`config.mk`:
```
export PLATFORM = ihp-sg13g2
export DESIGN_NAME = lms_coeff_update
export DESIGN_NICKNAME = d
export VERILOG_FILES = /design/src/rtl/lms_coeff_update.sv
export SDC_FILE = /design/constraint.sdc
export NUM_CORES = 2
export LEC_CHECK = 0
export BUFFER_PORTS_ARGS = -buffer_cell sg13g2_buf_2
export CAP_MARGIN = 20
export CORE_MARGIN = 22
export CORE_UTILIZATION = 37
export CTS_BUF_LIST = sg13g2_buf_2 sg13g2_buf_4 sg13g2_buf_8
export CTS_CLUSTER_DIAMETER = 120
export DETAILED_ROUTE_END_ITERATION = 16
export PLACE_DENSITY_LB_ADDON = 0.12
export SLEW_MARGIN = 20
export SYNTH_ARGS = -nofsm -noshare
export SYNTH_HDL_FRONTEND = slang
export SYNTH_SLANG_ARGS = --single-unit
```
`constraint.sdc`:
```
create_clock -name clk -period 17.7 [get_ports clk]
set_input_delay 0.885 -clock clk [delete_from_list [all_inputs] [get_ports clk]]
set_output_delay 0.885 -clock clk [all_outputs]
set_load 0.02 [all_outputs]
```
`src/rtl/lms_coeff_update.sv`:
```
// Serial sign-exact LMS coefficient updater: one tap per cycle into a working set,
// published atomically to the FIR through a shadow register on commit.
module lms_coeff_update #(
    parameter int NTAPS      = 16,
    parameter int DATA_W     = 16,
    parameter int COEF_W     = 32,
    parameter int MU_SHIFT   = 12,
    parameter bit INIT_UNITY = 1'b1
) (
    input  logic                     clk,
    input  logic                     rst_n,
    input  logic                     sample_valid,
    input  logic signed [DATA_W-1:0] signal_in,
    input  logic signed [DATA_W-1:0] err_in,
    input  logic                     freeze,
    input  logic                     clear_coeffs,
    output logic                     busy,
    output logic                     update_done,
    output logic                     sample_dropped,
    output logic [NTAPS*COEF_W-1:0]  coeffs_out
);
    localparam int IDX_W  = (NTAPS > 1) ? $clog2(NTAPS) : 1;
    localparam int PROD_W = 2 * DATA_W;

    typedef enum logic [1:0] {IDLE, UPDATE, COMMIT} state_t;
    state_t state, state_next;

    logic signed [DATA_W-1:0] x_line   [NTAPS];
    logic signed [COEF_W-1:0] w_work   [NTAPS];
    logic signed [COEF_W-1:0] w_shadow [NTAPS];
    logic signed [DATA_W-1:0] err_q;
    logic        [IDX_W-1:0]  idx;

    logic                     accept;
    logic                     last_tap;
    logic signed [PROD_W-1:0] prod;
    logic signed [PROD_W-1:0] prod_shift;
    logic signed [COEF_W:0]   delta;
    logic signed [COEF_W:0]   sum;
    logic signed [COEF_W-1:0] w_sat;

    // Q16.16 unity on tap 0 when INIT_UNITY, otherwise all zero.
    function automatic logic signed [COEF_W-1:0] init_coef(input int i);
        logic signed [COEF_W-1:0] v;
        v = '0;
        if (INIT_UNITY && i == 0) v[16] = 1'b1;
        return v;
    endfunction

    assign accept   = (state == IDLE) && sample_valid && !clear_coeffs;
    assign last_tap = (idx == IDX_W'(NTAPS - 1));
    assign busy     = (state != IDLE);

    always_comb begin
        // NOTE: every always_comb output gets a default first, so no path can infer a latch.
        state_next  = state;
        update_done = 1'b0;
        if (clear_coeffs) begin
            state_next = IDLE;
        end else begin
            case (state)
                IDLE:    if (sample_valid && !freeze) state_next = UPDATE;
                UPDATE:  if (last_tap) state_next = COMMIT;
                COMMIT: begin
                    state_next  = IDLE;
                    update_done = 1'b1;
                end
                default: state_next = IDLE;
            endcase
        end
    end

    // Floor-rounded step, then saturate the COEF_W+1 sum back into COEF_W.
    always_comb begin
        prod       = PROD_W'(x_line[idx]) * PROD_W'(err_q);
        prod_shift = prod >>> MU_SHIFT;
        delta      = (COEF_W+1)'(prod_shift);
        sum        = (COEF_W+1)'(w_work[idx]) + delta;
        w_sat      = sum[COEF_W-1:0];
        if (sum[COEF_W] != sum[COEF_W-1])
            w_sat = sum[COEF_W] ? {1'b1, {(COEF_W-1){1'b0}}} : {1'b0, {(COEF_W-1){1'b1}}};
    end

    always_ff @(posedge clk or negedge rst_n) begin
        if (!rst_n) state <= IDLE;
        else        state <= state_next;
    end

    always_ff @(posedge clk or negedge rst_n) begin
        if (!rst_n) begin
            // NOTE: the coefficient and delay arrays are flop-based and reset explicitly,
            // so coeffs_out carries the init set straight out of reset.
            for (int i = 0; i < NTAPS; i++) begin
                x_line[i]   <= '0;
                w_work[i]   <= init_coef(i);
                w_shadow[i] <= init_coef(i);
            end
            err_q          <= '0;
            idx            <= '0;
            sample_dropped <= 1'b0;
        end else begin
            sample_dropped <= sample_valid && busy && !clear_coeffs;
            if (clear_coeffs) begin
                for (int i = 0; i < NTAPS; i++) begin
                    w_work[i]   <= init_coef(i);
                    w_shadow[i] <= init_coef(i);
                end
                idx <= '0;
            end else begin
                if (accept) begin
                    x_line[0] <= signal_in;
                    for (int i = 1; i < NTAPS; i++) x_line[i] <= x_line[i-1];
                    err_q <= err_in;
                    idx   <= '0;
                end
                if (state == UPDATE) begin
                    w_work[idx] <= w_sat;
                    idx         <= idx + 1'b1;
                end
                if (state == COMMIT) begin
                    for (int i = 0; i < NTAPS; i++) w_shadow[i] <= w_work[i];
                end
            end
        end
    end

    for (genvar g = 0; g < NTAPS; g++) begin : g_pack
        assign coeffs_out[g*COEF_W +: COEF_W] = w_shadow[g];
    end

endmodule
```
# Yosys cells after proc, flatten, opt, wreduce, memory -nomap -nowiden

Cells that the tools add are included.

$add $sub $neg: 2
Multiply operators: 1
Order comparisons: 2
Eq/ne operators: 6
Multiplexer cells: 24
Bitwise operators: 2
Reductions and logical operators: 15

Operators with widths:

| operator                                            | number |
|---|---|
| two-way mux 512 bit                                 | 4 |
| bitwise mux 512 bit                                 | 1 |
| two-way mux 32 bit                                  | 5 |
| binary-select mux 32 bit (select 4 bit)             | 1 |
| demux 32 bit (select 4 bit)                         | 1 |
| binary-select mux 16 bit (select 4 bit)             | 1 |
| adder 32 x 20 -> 33 bit                             | 1 |
| multiplier 16 x 16 -> 32 bit                        | 1 |
| two-way mux 16 bit                                  | 2 |
| two-way mux 4 bit                                   | 3 |
| logical AND 1 bit                                   | 6 |
| two-way mux 2 bit                                   | 3 |
| nonzero test 2 bit                                  | 3 |
| >= comparator 5 bit, second input constant          | 1 |
| < comparator 5 x 1 -> 1 bit, second input constant  | 1 |
| inverter 4 -> 5 bit                                 | 1 |
| adder 4 x 1 -> 4 bit, second input constant         | 1 |
| equality test 4 bit, second input constant          | 1 |
| case mux 2 bit (2 select lines)                     | 1 |
| AND reduction 2 bit                                 | 2 |
| != test 3 x 2 -> 1 bit, second input constant       | 1 |
| != test 3 bit, second input constant                | 1 |
| nonzero test 3 bit                                  | 1 |
| equality test 2 x 1 -> 1 bit, second input constant | 1 |
| other kinds (6)                                     | 8 |

Register bits: 1303
Input bits: 37
Output and inout port bits: 515
Logic and storage cells: 104

# Logic depth before layout (Yosys ltp)

Word-level depth: 11
Mapped depth: 56
Depth with buffers taken out: 35

# Least setup slack after synthesis

OpenSTA, ideal clock, no wires.

Path kind: register to register
From: register idx[0]
To: register w_work[220] (netlist bit)
Library setup time: 124 ps
Arrival: 5655 ps
Data required time: 17576 ps
Setup slack: 11921 ps
Stages on the path, launching flop included: 53
Path buffers: 18
Clock period less this slack: 5779 ps
Cell sequence: dfrbpq_1 > buf_16 > buf_16 > buf_16 > buf_16 > mux4_1 > mux2_1 > mux2_1 > buf_2 > and2_1 > buf_1 > xnor2_1 > or2_1 > a21oi_1 > xor2_1 > buf_1 > and3_1 > buf_1 > (+17 left out) > and2_1 > buf_4 > nand2b_1 > inv_2 > a221oi_1 > buf_4 > o21ai_1 > o21ai_1 > a22oi_1 > buf_4 > nand4_1 > buf_8 > nor2b_1 > or3_1 > a21oi_2 > buf_8 > buf_8 > o21ai_1

Cells in the longest elaborated chain, start to end: 11
Elaborated cells on any way between the ends: 20
Those cells by class: 1 x add/sub; 1 x mul; 2 x order compare; 1 x eq/ne; 13 x mux; 1 x bitwise; 1 x reduce/logical

Ends and longest elaborated chain:

| what                                                       | RTL line    | source |
|---|---|---|
| start: declaration                                         | 32          | `logic [IDX_W-1:0] idx;` |
| start signal: assignment                                   | 118         | `idx <= idx + 1'b1;` |
| inverter 4 -> 5 bit (not written as such) (*)              | 75, 78, 117 |  |
| binary-select mux 16 bit (select 4 bit)                    | 75          | `prod = PROD_W'(x_line[idx]) * PROD_W'(err_q);` |
| two-way mux 16 bit (not written as such) (2 in series)     | 75          |  |
| multiplier 16 x 16 -> 32 bit                               | 75          |  |
| adder 32 x 20 -> 33 bit                                    | 78          | `sum = (COEF_W+1)'(w_work[idx]) + delta;` |
| two-way mux 32 bit / != test 1 bit (equally long branches) | 81, 80      |  |
| two-way mux 32 bit                                         | 80          | `if (sum[COEF_W] != sum[COEF_W-1])` |
| bitwise mux 512 bit (*)                                    | 117         | `w_work[idx] <= w_sat;` |
| two-way mux 512 bit (*)                                    | 116         | `if (state == UPDATE) begin` |
| two-way mux 512 bit (*)                                    | 103         | `if (clear_coeffs) begin` |
| end signal: indexed assignment                             | 95          | `w_work[i] <= init_coef(i);` |
| end signal: indexed assignment                             | 105         | `w_work[i] <= init_coef(i);` |
| end signal: indexed assignment                             | 117         |  |
| end: declaration                                           | 29          | `logic signed [COEF_W-1:0] w_work [NTAPS];` |

Every way passes the cells marked *; elsewhere a longest branch is shown, timed or not. The select of a mux whose other input is x is not followed.
A chain may end at the register's enable or synchronous reset.

# Worst setup path in the final report

From: register idx[0]
To: register w_work[75] (netlist bit)

Same word-level chain as after synthesis.

==> results.yml <==
outcome:
  outcome: "finished with violations"
  violations: "fanout limit"
worst_hold_path:
  hold_path.class: "flop to flop"
yosys:
  ys_warn_count: 1
  yosys.area_share.xor_xnor_pct: 5.88
  mux_share_of_post_synthesis_cell_area_pct: 10.9
  synthSimpleGateAreaFrac_pct: 11.2
  yosysTopAreaCellShare_pct: 48.4
  postSynthCellCount: 7596
  synth_compound_area_share_pct: 14.5
  synthDominantAreaCellType: "dfrbpq_1"
  synth_comb_area_leader: "compound AO/OA/AOI/OAI gates"
  synth.area.top_cells: "dfrbpq_1, a22oi_1, mux4_1"
  synth-seq-area-share_pct: 48.4
  ys_dominant_reg_cell: "dfrbpq_1"
  synthesis.area_per_instance_um2: 17.4
  synth-seq-cells: 1303
  syn_nets: 7633
  syn_area_mm2: 0.132
  yosys.cell_types.count: 41
clock_network:
  cts_post_setup_buffers_inserted: 0
  cts-root-buf: "buf_8"
  clkLatencyLatePin_ns: 0.54
  cts.hold.buffers_added: 0
  max-clock-path-buffers: 4
  numCtsBuffers: 215
  htree_num_levels: 5
  clock-sinks: 1303
  cts_tree: "done"
  cts-resized-gates: 0
  clkTransAtPathRegs_ns: 0.03
cells_and_area:
  instances_no_fill: 8426
  final_util_pct: 39.7
  antenna_cells_inserted: 0
  n_fill_cell: 21900
  design.final.nets: 8450
  drive_gt1_share_pct: 9.72
  fin_area_mm2: 0.141
  area_delta_synth_final_pct: 6.60
worst_setup_path:
  timing.critical_path.fanout_max: 8
  crit-reg2reg-launch: "idx[0]"
  critical_path.reg2reg.endpoint: "w_work[75]"
  critical_path.slowest_cell: "buf_1"
  critPathKind: "flop to flop"
  critical_path.endpoint: "w_work[75]"
  setup.reg_to_reg.worst_slack_ns: 8.10
  critPathLaunch: "idx[0]"
  critPathRequiredTime_ns: 18.08
  crit_path_max_incr_delay_ns: 0.48
  r2r.worst_path.cells: 42
  timing.critical_path.arrival_ns: 9.98
  critical-path-top-cell-by-count: "buf_1"
  worstSetupStartpointType: "flop"
  critPathCaptureType: "flop"
drt:
  drt-vias-per-instance: 6.91
  dr_wl_metal3_mm: 186
  metal2_length_mm: 166
  routed-wl-metal4_mm: 12.1
  vias: 58200
  wl_mm: 365
  initialDrtViolationCount: 3301
  detail_route.first_pass.iterations: 5
  drc: 0
  antenna_left: 0
  wl_per_cell_um: 43.3
floorplan:
  initial_core_util_pct: 37.3
  floorplan.die.width_um: 641
  top_level_ports: 552
  floorplan.core_area_mm2: 0.354
  die_h_um: 641
  core.rowCount: 157
  num_tap_cells: 0
  dieArea_mm2: 0.411
sta:
  finalSetupViolCount: 0
  drv_fanout: 1
  slew_viol_final: 0
  grt_setup_unrepaired: "no"
  max_clock_freq_mhz: 104
  worst_slew_pin_slew_ns: 0.841
  final.period_utilization_pct: 54.3
  fin_skew_ns: 0.0448
  tns_ns: 0
  report.final.hold_viol_count: 0
  finalCriticalPeriod_ns: 9.60
  max_slew_margin_pct: 66.5
place:
  post-dp-hpwl_mm: 301
  gp_routability_congestion: 0.547
  port_buffers: 551
  dp_cells: 8196
  placedInstanceArea_mm2: 0.135
global_route:
  grt_usage_pct: 11.1
  initial_antenna_violation_count: 6
  first_global_vias: 60000
  wire_length_of_the_first_global_routing_pass_mm: 517
  grt_remaining_overflow: 0
  grt_max_degree: 17
flow_run:
  timing.max_cap.violations: 0
## how the worst min path moves through the flow
stage / from / endpoint / slack, ns / depth (start not counted)
2_1_floorplan: state[1] / state[0] / 0.26 / 1
3_3_place_gp: coeffs_out[298] / coeffs_out[298] / 0.29 / 2
3_5_place_dp: coeffs_out[23] / coeffs_out[23] / 0.29 / 2
4_1_cts: x_line[148] / x_line[132] / 0.29 / 1
5_1_grt: signal_in[1] / x_line[241] / 0.31 / 2
6_report: coeffs_out[463] / coeffs_out[463] / 0.30 / 2
## final cells by class
cell class / instances / area (µm²) / share of cell area [%]
inverters: 783 / 4290 / 3.05
repair buffers: 1391 / 11100 / 7.89
flip-flops and latches: 1303 / 63800 / 45.4
multi-input cells: 4719 / 56100 / 39.9
clock inverters: 9 / 85.3 / 0.0606
clock buffers: 221 / 5210 / 3.71
## logic make-up after synthesis
kind of cell	after synthesis
AND/OR/NAND/NOR	1758
AO/OA/AOI/OAI	1860
flip-flops	1303
XOR/XNOR	534
buffers and inverters	1574
multiplexers	567
## through the flow
step	hold slack, ns	setup WS, ns
final	0.301	8.10
after CTS	0.293	8.10
after global routing	0.309	7.21
after detailed placement	0.293	8.12
after global placement	0.289	8.27
after floorplan	0.262	11.92
## state kept, by name, indices dropped and copies added, names as in the netlist
register        flops
coeffs_out        512
err_q              16
idx                 4
sample_dropped      1
state               2
w_work            512
x_line            256
## synth_stat cells (2+ instances only)
master and instances:
or3_1 27, a22oi_1 739, and2_1 182, a21o_1 168, nor4_2 4, nor3_1 84, o21ai_1 615, nand3b_1 6
buf_8 62, nor2b_2 2, a21oi_1 272, nor3_2 3, buf_2 111, mux4_1 208, inv_2 2, inv_1 778
buf_4 59, and4_1 17, nor4_1 29, or2_1 60, or4_1 17, buf_16 8, nand2b_1 71, mux2_1 359
buf_1 551, nor2_2 12, nand3_1 91, and3_1 31, xor2_1 131, xnor2_1 403, a21oi_2 15, nand4_1 51
nand2_1 697, dfrbpq_1 1303, inv_4 2, nor2_1 322, nor2b_1 50, a221oi_1 51
## cells in the final DEF, fill, tap and decap left out, types with 208 or more instances in the layout
master    synthesis  routed
a21oi_1         272     272
a22oi_1         739     739
buf_1           551     840
buf_2           111     551
buf_8            62     221
dfrbpq_1       1303    1303
inv_1           778     783
mux2_1          359     359
mux4_1          208     208
nand2_1         697     697
nor2_1          322     322
o21ai_1         615     615
xnor2_1         403     403
## worst max-delay path: cells and delay by family (launching register included)
family	cells	cell delay, ns
XOR/XNOR	5	1.19
AO/OA/AOI/OAI	13	2.77
AND/OR/NAND/NOR	12	2.28
buffers and inverters	10	2.48
multiplexers	2	0.48
flip-flops	1	0.24
## routing by layer
layer / GRT usage [%] / part of all wire [%] / vias to the layer above
Metal2: 23.6 / 45 / 28000
Metal5: 0.122 / 0.34 / -
Metal4: 0.332 / 3.3 / 33
Metal1: - / - / 28900
Metal3: 20.5 / 51 / 1387
Power is left out: the tool's default activity adds up to more than one toggle a clock period on the data nets, which glitch-free logic cannot reach.
